[src/rtl/cnt_arb_pkg.sv]
// ============================================================================
// Module   : cnt_arb_pkg
// Purpose  : Shared state encoding, default width and arbitration helpers
//            for cnt_arbiter.
// Revision : 1.0 - initial release
// ============================================================================
`default_nettype none

package cnt_arb_pkg;

  localparam int unsigned W_DEFAULT = 4;

  typedef enum logic [1:0] {
    IDLE = 2'd0,
    RUN  = 2'd1,
    DONE = 2'd2
  } state_e;

  // Round-robin pick: on contention the requester not granted last wins.
  function automatic logic rr_pick(input logic [1:0] req, input logic last);
    if (req == 2'b11) begin
      return ~last;
    end
    return req[1];
  endfunction

  function automatic logic [1:0] onehot2(input logic idx);
    return idx ? 2'b10 : 2'b01;
  endfunction

endpackage

`default_nettype wire

[src/rtl/cnt_core.sv]
// ============================================================================
// Module   : cnt_core
// Purpose  : W-bit up-counter with synchronous clear and count enable.
// Revision : 1.0 - initial release
// ============================================================================
`default_nettype none

module cnt_core
  import cnt_arb_pkg::*;
#(
  parameter int unsigned W = W_DEFAULT
) (
  input  logic         clk,
  input  logic         rst_n,
  input  logic         clr_i,
  input  logic         en_i,
  output logic [W-1:0] cnt_o
);

  localparam logic [W-1:0] ONE = {{(W-1){1'b0}}, 1'b1};

  logic [W-1:0] cnt_q;

  always_ff @(posedge clk or negedge rst_n) begin
    if (!rst_n) begin
      cnt_q <= '0;
    end else if (clr_i) begin
      cnt_q <= '0;
    end else if (en_i) begin
      cnt_q <= cnt_q + ONE;
    end
  end

  assign cnt_o = cnt_q;

endmodule

`default_nettype wire

[src/rtl/cnt_arbiter.sv]
// ============================================================================
// Module   : cnt_arbiter
// Purpose  : Two-requester round-robin arbiter granting a counted run of
//            len+1 cycles. Define CNT_ARB_ABORT_EN to add the abort input.
// Revision : 1.0 - initial release
// ============================================================================
`default_nettype none

module cnt_arbiter
  import cnt_arb_pkg::*;
#(
  parameter int unsigned W = W_DEFAULT
) (
  input  logic         clk,
  input  logic         rst_n,
  input  logic [1:0]   req,
  input  logic [W-1:0] len0,
  input  logic [W-1:0] len1,
  output logic [1:0]   gnt,
  output logic         busy,
  output logic [W-1:0] cnt,
  output logic [1:0]   done
`ifdef CNT_ARB_ABORT_EN
  ,
  input  logic         abort
`endif
);

  state_e       state_q;
  logic [1:0]   gnt_q;
  logic [1:0]   done_q;
  logic         busy_q;
  logic         last_q;
  logic         win_q;
  logic [W-1:0] len_q;
  logic [W-1:0] cnt_q;

  logic         win_d;
  logic         at_end;
  logic         abort_run;
  logic         cnt_clr;
  logic         cnt_en;

`ifdef CNT_ARB_ABORT_EN
  assign abort_run = abort && (state_q == RUN);
`else
  assign abort_run = 1'b0;
`endif

  assign win_d   = rr_pick(req, last_q);
  assign at_end  = (cnt_q == len_q);
  assign cnt_clr = (state_q == IDLE) && (req != 2'b00);
  // The counter stops on the terminal value so it never wraps.
  assign cnt_en  = (state_q == RUN) && !at_end && !abort_run;

  cnt_core #(
    .W(W)
  ) u_cnt_core (
    .clk   (clk),
    .rst_n (rst_n),
    .clr_i (cnt_clr),
    .en_i  (cnt_en),
    .cnt_o (cnt_q)
  );

  always_ff @(posedge clk or negedge rst_n) begin
    if (!rst_n) begin
      state_q <= IDLE;
      gnt_q   <= 2'b00;
      done_q  <= 2'b00;
      busy_q  <= 1'b0;
      last_q  <= 1'b1;
      win_q   <= 1'b0;
      len_q   <= '0;
    end else begin
      done_q <= 2'b00;
      case (state_q)
        IDLE: begin
          if (req != 2'b00) begin
            state_q <= RUN;
            win_q   <= win_d;
            gnt_q   <= onehot2(win_d);
            busy_q  <= 1'b1;
            len_q   <= win_d ? len1 : len0;
          end
        end
        RUN: begin
          if (abort_run) begin
            state_q <= IDLE;
            gnt_q   <= 2'b00;
            busy_q  <= 1'b0;
            last_q  <= win_q;
          end else if (at_end) begin
            state_q <= DONE;
            gnt_q   <= 2'b00;
            done_q  <= onehot2(win_q);
          end
        end
        DONE: begin
          state_q <= IDLE;
          busy_q  <= 1'b0;
          last_q  <= win_q;
        end
        default: begin
          state_q <= IDLE;
          gnt_q   <= 2'b00;
          busy_q  <= 1'b0;
        end
      endcase
    end
  end

  assign gnt  = gnt_q;
  assign done = done_q;
  assign busy = busy_q;
  assign cnt  = cnt_q;

endmodule

`default_nettype wire

[config.mk]
export PLATFORM = asap7
export DESIGN_NAME = cnt_arbiter
export DESIGN_NICKNAME = d
export VERILOG_FILES = /design/src/rtl/cnt_arb_pkg.sv /design/src/rtl/cnt_core.sv /design/src/rtl/cnt_arbiter.sv
export SDC_FILE = /design/constraint.sdc
export NUM_CORES = 1
export LEC_CHECK = 0
export BUFFER_PORTS_ARGS = -buffer_cell BUFx2_ASAP7_75t_R
export CAP_MARGIN = 20
export CORE_AREA = 1 1 5.3 7.5
export CORNER = BC
export DETAILED_ROUTE_END_ITERATION = 16
export DIE_AREA = 0 0 6.3 8.5
export GPL_ROUTABILITY_DRIVEN = 0
export PLACE_DENSITY = 0.74
export REMOVE_ABC_BUFFERS = 1
export SETUP_SLACK_MARGIN = 50.0
export SKIP_CTS_REPAIR_TIMING = 1
export SYNTH_ARGS = -nofsm -noshare
export SYNTH_HDL_FRONTEND = slang
export SYNTH_SLANG_ARGS = --single-unit
[constraint.sdc]
# times in ps, capacitances in fF
create_clock -name clk -period 240 [get_ports clk]
set_clock_uncertainty 15 [all_clocks]
set_input_delay 24 -clock clk [delete_from_list [all_inputs] [get_ports clk]]
set_output_delay 24 -clock clk [all_outputs]
set_load 0.5 [all_outputs]
==> results of run 1 <==
registers in the layout, indices dropped and copies added (netlist names):
name,cells
len_q,4
u_cnt_core.cnt_o,4
done,2
gnt,2
state_q,2
busy,1
last_q,1
win_q,1
logic make-up (layout without fill, tap and decap cells):
group,after synthesis,after routing,share of synthesized area (%)
compound gates,30,30,23.13
xor+xnor,4,4,5.069
buf+inv,18,48,7.920
flops,17,17,46.67
other cells,1,17,0.3168
simple gates,21,21,16.90
final cells by class:
class,instances,area (sq um)
timing repair buffer,31,2.406
tie,17,0.7436
multi-input combinational,55,6.240
clock buffer,4,0.2916
sequential,17,6.444
tap,46,1.341
inverter,13,0.6124
fill,157,8.413
through the flow:
stage                     instance area (sq um)  std cells
after global placement                    16.91        169
after detailed placement                  16.91        169
after floorplan                           14.03        102
final                                     18.08        183
after global routing                      18.08        183
after CTS                                 17.20        173
power by group through the flow:
stage                     sequential, mW  clock (mW)  combinational, mW
after floorplan                    0.236           0              0.228
after global placement             0.236           0              0.284
after detailed placement           0.237           0              0.286
after CTS                          0.234      0.0541              0.288
after global routing               0.226      0.0567              0.337
final                              0.223      0.0538              0.322
layer usage:
metal / wire length [um] / up-vias / track usage, %
M5: 11 / 0 / 2.689
M3: 128 / 42 / 12.68
M7: 0 / - / 0
M2: 82 / 525 / 10.55
M6: 0 / 0 / 0
M4: 15 / 14 / 1.838
M1: - / 374 / -
critical path, delay by kind of cell, from the launching register on:
family / cells / cell delay (ps)
xor gates and xnor gates: 1 / 20
DFF: 1 / 57
and+or+nand+nor: 3 / 83
Yosys cell counts (2+ instances only):
| cell type | n |
|---|---|
| AND2x4_ASAP7_75t_R | 2 |
| AO21x1_ASAP7_75t_R | 6 |
| OR3x1_ASAP7_75t_R | 2 |
| OA21x2_ASAP7_75t_R | 10 |
| NAND2x1_ASAP7_75t_R | 5 |
| AO32x1_ASAP7_75t_R | 2 |
| OA211x2_ASAP7_75t_R | 6 |
| XNOR2x1_ASAP7_75t_R | 4 |
| DFFASRHQNx1_ASAP7_75t_R | 17 |
| AND3x1_ASAP7_75t_R | 2 |
| BUFx3_ASAP7_75t_R | 3 |
| OAI21x1_ASAP7_75t_R | 5 |
| INVx1_ASAP7_75t_R | 12 |
| OR2x2_ASAP7_75t_R | 2 |
| NOR2x1_ASAP7_75t_R | 2 |
worst paths after layout:
path                                  endpoint  depth (start not counted)
max in group asynchronous  u_cnt_core.cnt_o[2]                          5
min reg2reg                               busy                          2
min in group asynchronous               last_q                          5
max reg2reg                            done[0]                          4
min                                   len_q[2]                          3
max                                    done[0]                          4
==> metrics.log, run 1 <==
[metrics] largest fanout on the critical path: 9
[metrics] worst path setup slack after routing: 53.62 ps
[metrics] nets: 150
[metrics] first-pass GRT wire length: 395 um
[metrics] launching element of the worst setup path: u_cnt_core.cnt_o[2]
[metrics] number of I/O port buffers: 20
[metrics] Worst VDD drop: 13600 uV
[metrics] Synth Register Bits: 17
[metrics] Rel. slew slack: 76.97%
[metrics] unrepaired setup endpoints after global routing: false
[metrics] Iteration-0 DRC Markers: 23
[metrics] Core Util, Final: 68.24%
[metrics] total CTS buffers: 3
[metrics] yosys warns: 1
[metrics] design internal power: 0.3812 mW
[metrics] final sum of negative setup slack: 0 ps
[metrics] switching power: 0.2176 mW
[metrics] drt via density: 5.219
[metrics] later-pin clock latency in the skew report: 32 ps
[metrics] die area: 53.55 sq um
[metrics] placeable core region: 26.49 sq um
[metrics] residual DRC count: 0
[metrics] H-Tree Level Count: 1
[metrics] crit path capture type: flop
[metrics] Sequential Power Share: 37.2%
[metrics] primary flip-flop cell chosen by synthesis mapping: DFFASRHQNx1_ASAP7_75t_R
[metrics] MaxCap Viol Count: 0
[metrics] power consumption: 0.5989 mW
[metrics] required time reported for the critical path endpoint: 246 ps
[metrics] dominant cells by area after synthesis: DFFASRHQNx1_ASAP7_75t_R, OA21x2_ASAP7_75t_R, OA211x2_ASAP7_75t_R
[metrics] Worst Setup Path Type: flop to flop
[metrics] clock root buffer: BUFx2_ASAP7_75t_R
[metrics] half-perimeter wire length of the detailed placement result: 179.1 um
[metrics] min-delay src: len0[2]
[metrics] Chip Height: 8.500 um
[metrics] minimum setup slack after placement: 40.90 ps
[metrics] reg2reg setup slack: 54 ps
[metrics] worst min path class: input pin to flop
[metrics] status: completed
[metrics] Yosys top cell by area: DFFASRHQNx1_ASAP7_75t_R
[metrics] Largest stage delay, worst path: 57 ps
[metrics] total number of vias: 955
[metrics] DR pass1 iterations: 2
[metrics] post-detailed-route count of antenna-violating nets: 0
[metrics] die width: 6.300 um
[metrics] f_max: 5.365 GHz
[metrics] Clock Pin Slew Worst Setup and Hold Paths: 21 ps
[metrics] number of instances in the synthesized netlist: 91
[metrics] most common library cell in the layout ignoring fill and taps: BUFx2_ASAP7_75t_R
[metrics] proportion of synthesized chip area in sequential cells: 46.67%
[metrics] Syn-to-layout area delta: 30.94%
[metrics] Clock power frac: 9.0%
[metrics] clock sinks: 17
[metrics] start of the worst register-to-register path: u_cnt_core.cnt_o[2]
[metrics] Least-Margin Pin Slew: 73.70 ps
[metrics] switching fraction of total power: 36.34%
[metrics] time the final worst path needs with I/O delays and setup: 186.4 ps
[metrics] crit share post-route: 77.66%
[metrics] Routed WL per cell: 1.295 um
[metrics] count of distinct cell types in the synthesized netlist: 26
[metrics] average cell area after synthesis: 0.1517 sq um
[metrics] GRT Residual Overflow: 0
[metrics] share of cells above drive strength 1: 43.80%
[metrics] share of the synthesized area in the top cell type: 46.67%
[metrics] area of the mapped netlist: 13.81 sq um
[metrics] cell breakdown of the critical path: XNOR2x1, AND4x2, AND3x4, AND2x4
[metrics] Hold Worst Slack: 2.451 ps
[metrics] vias in the first global route: 943
[metrics] row count: 23
[metrics] total routed wirelength: 237 um
[metrics] CTS tree: built
[metrics] most frequent cells in the layout: BUFx2_ASAP7_75t_R, DFFASRHQNx1_ASAP7_75t_R, TIEHIx1_ASAP7_75t_R, INVx1_ASAP7_75t_R, OA21x2_ASAP7_75t_R
[metrics] power per cell area: 33120 nW/um^2
[metrics] type of origin of the critical path: flop
[metrics] critical path's slowest cell: DFFASRHQNx1_ASAP7_75t_R
[metrics] number of failing setup endpoints in the final timing report: 0
[metrics] logic gate share of total power: 53.8%
[metrics] Pins Over Slew Limit: 0
[metrics] Final Hold Viols: 0
[metrics] critical path data arrival time: 192 ps
[metrics] antenna fix cells: 0
[metrics] starting density of the core: 52.12%
[metrics] pin count of the biggest net entering global routing: 18
[metrics] Static Leak: 8.686 nW
[metrics] clk buf depth: 2
[metrics] number of top-level pins: 21
[metrics] post-synthesis async set-or-reset flop share: 100.0%
[metrics] Global Route Usage Sum: 5.715%
Note: power is estimated with default switching activity, not from simulation.
==> run 2, diff against run 1 <==
==> constraint.sdc (replaced) <==
# times in ps, capacitances in fF
create_clock -name clk -period 177 [get_ports clk]
set_clock_uncertainty 15 [all_clocks]
set_input_delay 17.7 -clock clk [delete_from_list [all_inputs] [get_ports clk]]
set_output_delay 17.7 -clock clk [all_outputs]
set_load 0.5 [all_outputs]
==> metrics.log, run 2 (synthesized netlist as in run 1, its figures left out) <==
[metrics] status: finished with violations
[metrics] failing checks: negative setup slack
[metrics] number of standard cells in the final layout excluding fillers: 199 (+8.7%)
[metrics] half-perimeter wire length of the detailed placement result: 200.4 um (+12%)
[metrics] power consumption: 0.9544 mW (+59%)
[metrics] worst min path class: input pin to flop
[metrics] starting density of the core: 52.12% (unchanged)
[metrics] largest fanout on the critical path: 8 (-1)
[metrics] Core Util, Final: 75.23% (+7.0 points)
[metrics] min-delay src: req[1]
[metrics] Chip Height: 8.500 um (unchanged)
[metrics] nets: 166 (+11%)
[metrics] minimum setup slack after placement: -9.914 ps (-50.82 ps)
[metrics] number of cells on the worst reg-to-reg path: 4 (unchanged)
[metrics] M4 routed wirelength: 15 um (unchanged)
[metrics] crit path capture type: flop
[metrics] MaxCap Viol Count: 0 (unchanged)
[metrics] clock root buffer: BUFx2_ASAP7_75t_R
[metrics] row count: 23 (unchanged)
[metrics] number of failing setup endpoints in the final timing report: 3 (+3)
[metrics] M2 Wirelength: 85 um (+3.7%)
[metrics] residual DRC count: 0 (unchanged)
[metrics] Least-Margin Pin Slew: 54.85 ps (-18.85 ps)
[metrics] Final Hold Viols: 0 (unchanged)
[metrics] time the final worst path needs with I/O delays and setup: 177.7 ps (-8.677 ps)
[metrics] power per cell area: 47890 nW/um^2 (+45%)
[metrics] Syn-to-layout area delta: 44.35%
[metrics] required time reported for the critical path endpoint: 183 ps (-63 ps)
[metrics] drt via density: 5.317 (+1.9%)
[metrics] Worst Setup Path Type: flop to flop
[metrics] post-detailed-route count of antenna-violating nets: 0 (unchanged)
[metrics] reg2reg setup slack: -0.7 ps (-54 ps)
[metrics] placeable core region: 26.49 sq um (unchanged)
[metrics] clk buf depth: 2 (unchanged)
[metrics] share of cells above drive strength 1: 51.63% (+7.8 points)
[metrics] f_max: 5.627 GHz (+4.9%)
[metrics] die width: 6.300 um (unchanged)
[metrics] Hold Worst Slack: 3.845 ps (+1.394 ps)
[metrics] most frequent cells in the layout: BUFx3_ASAP7_75t_R, BUFx2_ASAP7_75t_R, DFFASRHQNx1_ASAP7_75t_R, TIEHIx1_ASAP7_75t_R, OA21x2_ASAP7_75t_R
[metrics] Clock Pin Slew Worst Setup and Hold Paths: 21 ps (about the same)
[metrics] critical path data arrival time: 184 ps (-9 ps)
[metrics] Rel. slew slack: 82.86% (+5.9 points)
[metrics] DP Cell Count: 180 (+6.5%)
[metrics] Global Route Usage Sum: 6.356% (+0.64 points)
[metrics] CTS tree: built
[metrics] total number of vias: 1058 (+11%)
[metrics] worst path setup slack after routing: -0.7048 ps (-54.32 ps)
[metrics] Worst VDD drop: 21160 uV (+56%)
[metrics] pin count of the biggest net entering global routing: 18 (unchanged)
[metrics] cell count of the worst hold path: 3 (unchanged)
[metrics] vias in the first global route: 983 (+4.2%)
[metrics] crit share post-route: 100.4% (+23 points)
[metrics] start of the worst register-to-register path: u_cnt_core.cnt_o[3]
[metrics] GRT Residual Overflow: 0 (unchanged)
[metrics] unrepaired setup endpoints after global routing: true
[metrics] number of top-level pins: 21 (unchanged)
[metrics] M3 routed WL: 161 um (+26%)
[metrics] antenna fix cells: 0 (unchanged)
[metrics] number of I/O port buffers: 20 (unchanged)
[metrics] DR pass1 iterations: 3 (+1)
[metrics] Iteration-0 DRC Markers: 24 (+4.3%)
[metrics] total CTS buffers: 3 (unchanged)
[metrics] Routed WL per cell: 1.377 um (+6.3%)
[metrics] die area: 53.55 sq um (unchanged)
[metrics] type of origin of the critical path: flop
[metrics] Fillers: 144 (-8.3%)
[metrics] Static Leak: 10.45 nW (+20%)
[metrics] first-pass GRT wire length: 427 um (+8.1%)
[metrics] launching element of the worst setup path: u_cnt_core.cnt_o[3]
[metrics] clock sinks: 17 (unchanged)
[metrics] total routed wirelength: 274 um (+16%)
[metrics] H-Tree Level Count: 1 (unchanged)
[metrics] most common library cell in the layout ignoring fill and taps: BUFx3_ASAP7_75t_R
[metrics] later-pin clock latency in the skew report: 33 ps (about the same)
[metrics] Pins Over Slew Limit: 0 (unchanged)
==> run 2: critical path: stages (launching register included) <==
cell and delay (ps):
DFFASRHQNx1_ASAP7_75t_R 49, XNOR2x1_ASAP7_75t_R 20, AND4x2_ASAP7_75t_R 41, AND3x4_ASAP7_75t_R 26
AND2x4_ASAP7_75t_R 14
==> run 2: worst paths after layout <==
path / end
worst max-delay path: done[0]
worst min-delay path: u_cnt_core.cnt_o[3]
worst max register to register: done[0]
worst min register to register: gnt[0]
max in group asynchronous: last_q
min in group asynchronous: u_cnt_core.cnt_o[0]
==> run 2: per-layer routing <==
| layer | part of all wire (%) | global-route usage, % | up-vias |
|---|---|---|---|
| M7 | 0 | 0 | - |
| M4 | 5.5 | 1.302 | 17 |
| M5 | 4.4 | 3.749 | 0 |
| M3 | 59 | 14.01 | 55 |
| M6 | 0 | 0 | 0 |
| M1 | - | - | 410 |
| M2 | 31 | 11.86 | 576 |
==> run 2: power by group <==
| part | leakage, nW | internal, mW | switching [mW] |
|---|---|---|---|
| clock network | 0.359 | 0.0610 | 0.0464 |
| logic | 8.14 | 0.331 | 0.219 |
| registers | 1.95 | 0.234 | 0.0631 |
==> run 2: metrics by stage <==
stage | setup TNS [ps] | area, sq um
after global routing | -11.34 | 19.93
after CTS | -61.38 | 18.39
after detailed placement | -43.83 | 17.93
final | -1.412 | 19.93
after global placement | -20.03 | 17.93
after floorplan | -78.40 | 14.03
==> run 2: final cells by class <==
type,count,area [sq um],share of cell area [%]
flip-flops and latches,17,6.444,32.33
multi-input cells,56,6.415,32.19
repair buffers,46,3.864,19.39
well taps,46,1.341,6.730
tie cells,17,0.7436,3.731
inverters,13,0.6707,3.365
clock buffers,4,0.4520,2.268
==> run 3, diff against run 2 <==
--- a/config.mk
+++ b/config.mk
@@ -5,14 +5,14 @@
 export SDC_FILE = /design/constraint.sdc
 export NUM_CORES = 1
 export LEC_CHECK = 0
-export BUFFER_PORTS_ARGS = -buffer_cell BUFx2_ASAP7_75t_R
 export CAP_MARGIN = 20
-export CORE_AREA = 1 1 5.3 7.5
+export CORE_AREA = 1 1 5.2 7.5
 export CORNER = BC
 export DETAILED_ROUTE_END_ITERATION = 16
-export DIE_AREA = 0 0 6.3 8.5
+export DIE_AREA = 0 0 6.2 8.5
+export DONT_BUFFER_PORTS = 1
 export GPL_ROUTABILITY_DRIVEN = 0
-export PLACE_DENSITY = 0.74
+export PLACE_DENSITY = 0.68
 export REMOVE_ABC_BUFFERS = 1
 export SETUP_SLACK_MARGIN = 50.0
 export SKIP_CTS_REPAIR_TIMING = 1
==> metrics.log, run 3 (synthesized netlist as in run 1, its figures left out) <==
[metrics] area of all sequential standard cells: 6.444 sq um (unchanged)
[metrics] clk buf depth: 2 (unchanged)
[metrics] antenna fix cells: 0 (unchanged)
[metrics] clock sinks: 17 (unchanged)
[metrics] M2 Wirelength: 75 um (-12%)
[metrics] number of I/O port buffers: 0 (-100%)
[metrics] post-detailed-route count of antenna-violating nets: 0 (unchanged)
[metrics] MaxCap Viol Count: 0 (unchanged)
[metrics] largest fanout on the critical path: 8 (unchanged)
[metrics] Fillers: 141 (-2.1%)
[metrics] Routed WL per cell: 1.440 um (+4.6%)
[metrics] row count: 23 (unchanged)
[metrics] M4 routed wirelength: 19 um (+27%)
[metrics] Chip Height: 8.500 um (unchanged)
[metrics] start of the worst register-to-register path: len_q[0]
[metrics] Worst VDD drop: 19490 uV (-7.9%)
[metrics] most frequent cells in the layout: BUFx3_ASAP7_75t_R, DFFASRHQNx1_ASAP7_75t_R, TIEHIx1_ASAP7_75t_R, BUFx2_ASAP7_75t_R, OA21x2_ASAP7_75t_R
[metrics] unrepaired setup endpoints after global routing: true
[metrics] failing checks: negative hold slack, negative setup slack
[metrics] Clock Pin Slew Worst Setup and Hold Paths: 21 ps (about the same)
[metrics] placeable core region: 25.82 sq um (-2.5%)
[metrics] Final Hold Viols: 11 (+11)
[metrics] DR pass1 iterations: 2 (-1)
[metrics] number of standard cells in the final layout excluding fillers: 182 (-8.5%)
[metrics] reg-to-reg critical path endpoint: u_cnt_core.cnt_o[1]
[metrics] Pins Over Slew Limit: 0 (unchanged)
[metrics] Static Leak: 9.319 nW (-11%)
[metrics] Core Util, Final: 71.15% (-4.1 points)
[metrics] area of the multi-input gates: 6.415 sq um (unchanged)
[metrics] Syn-to-layout area delta: 33.05%
[metrics] critical path's slowest cell: DFFASRHQNx1_ASAP7_75t_R
[metrics] type of origin of the critical path: flop
[metrics] die width: 6.200 um (-1.6%)
[metrics] Least-Margin Pin Slew: 55.09 ps (+0.2412 ps)
[metrics] total routed wirelength: 262 um (-4.4%)
[metrics] residual DRC count: 0 (unchanged)
[metrics] Worst Setup Path Type: flop to flop
[metrics] total number of vias: 984 (-7.0%)
[metrics] reg2reg setup slack: -2 ps (-2 ps)
[metrics] Placed Area: 16.33 sq um (-8.9%)
[metrics] half-perimeter wire length of the detailed placement result: 191.8 um (-4.3%)
[metrics] vias in the first global route: 933 (-5.1%)
[metrics] capture endpoint of the worst hold path: busy
[metrics] min-delay src: req[1]
[metrics] Iteration-0 DRC Markers: 3 (-88%)
[metrics] later-pin clock latency in the skew report: 32 ps (about the same)
[metrics] number of failing setup endpoints in the final timing report: 4 (+1)
[metrics] Largest stage delay, worst path: 52 ps (+2 ps)
[metrics] crit share post-route: 101.3% (+0.92 points)
[metrics] power per cell area: 47310 nW/um^2 (-1.2%)
[metrics] DP Cell Count: 159 (-12%)
[metrics] drt via density: 5.407 (+1.7%)
[metrics] H-Tree Level Count: 1 (unchanged)
[metrics] most common library cell in the layout ignoring fill and taps: BUFx3_ASAP7_75t_R
[metrics] Rel. slew slack: 82.78% (about the same)
[metrics] M3 routed WL: 149 um (-7.5%)
[metrics] clock root buffer: BUFx2_ASAP7_75t_R
[metrics] CP delay by family, top: flip-flops
[metrics] status: finished with violations
[metrics] final sum of negative setup slack: -5.708 ps (-4.296 ps)
[metrics] f_max: 5.576 GHz (-0.91%)
[metrics] share of cells above drive strength 1: 45.59% (-6.0 points)
[metrics] Global Route Usage Sum: 6.285% (-0.072 points)
[metrics] required time reported for the critical path endpoint: 191 ps (+8 ps)
[metrics] worst min path class: input pin to flop
[metrics] crit path capture type: flop
[metrics] die area: 52.70 sq um (-1.6%)
[metrics] pin count of the biggest net entering global routing: 18 (unchanged)
[metrics] nets: 149 (-10%)
[metrics] first-pass GRT wire length: 395 um (-7.5%)
[metrics] time the final worst path needs with I/O delays and setup: 179.3 ps (+1.634 ps)
[metrics] Hold Worst Slack: -15.24 ps (-19.08 ps)
[metrics] minimum setup slack after placement: -10.54 ps (-0.6251 ps)
[metrics] power consumption: 0.8692 mW (-8.9%)
[metrics] worst path setup slack after routing: -2.339 ps (-1.634 ps)
[metrics] Finished Cell Area: 18.37 sq um (-7.8%)
[metrics] number of top-level pins: 21 (unchanged)
[metrics] cell count of the worst hold path: 2 (-1)
[metrics] GRT Residual Overflow: 0 (unchanged)
[metrics] number of buffers and inverters on the critical path: 1 (+1)
[metrics] CTS tree: built
[metrics] starting density of the core: 53.47% (+1.4 points)
[metrics] total CTS buffers: 3 (unchanged)
[metrics] critical path data arrival time: 193 ps (+10 ps)
[metrics] cell breakdown of the critical path: XNOR2x1, AND4x2, BUFx6f, OAI21x1, OA211x2
[metrics] number of cells on the worst reg-to-reg path: 5 (+1)
-- run 3: worst max-delay path by stage --
stage | cells after the start | endpoint | slack (ps) | startpoint
floorplan | 4 | u_cnt_core.cnt_o[0] | -13 | u_cnt_core.cnt_o[1]
global placement | 5 | u_cnt_core.cnt_o[1] | -9 | len_q[0]
detailed placement | 5 | u_cnt_core.cnt_o[1] | -11 | len_q[1]
CTS | 5 | u_cnt_core.cnt_o[1] | -14 | len_q[1]
global route | 5 | u_cnt_core.cnt_o[1] | -6 | len_q[0]
finish | 5 | u_cnt_core.cnt_o[1] | -2 | len_q[0]
-- run 3: cell type report --
| cell class | instances | share of cell area [%] |
|---|---|---|
| tap | 46 | 7.302 |
| clock buffer | 4 | 1.587 |
| multi-input combinational | 56 | 34.92 |
| timing repair buffer | 29 | 13.41 |
| inverter | 13 | 3.651 |
| tie | 17 | 4.048 |
| sequential | 17 | 35.08 |
-- run 3: where the power goes --
group          switching, mW  internal (mW)
Clock                 0.0446         0.0302
Sequential            0.0605          0.234
Combinational          0.209          0.290
-- run 3: per-layer routing --
| metal | vias up | global-route usage, % | part of all wire (%) |
|---|---|---|---|
| M6 | 0 | 0 | 0 |
| M1 | 373 | - | - |
| M3 | 56 | 14.84 | 57 |
| M5 | 0 | 3.913 | 6.5 |
| M7 | - | 0 | 0 |
| M4 | 21 | 1.874 | 7.3 |
| M2 | 534 | 9.606 | 29 |
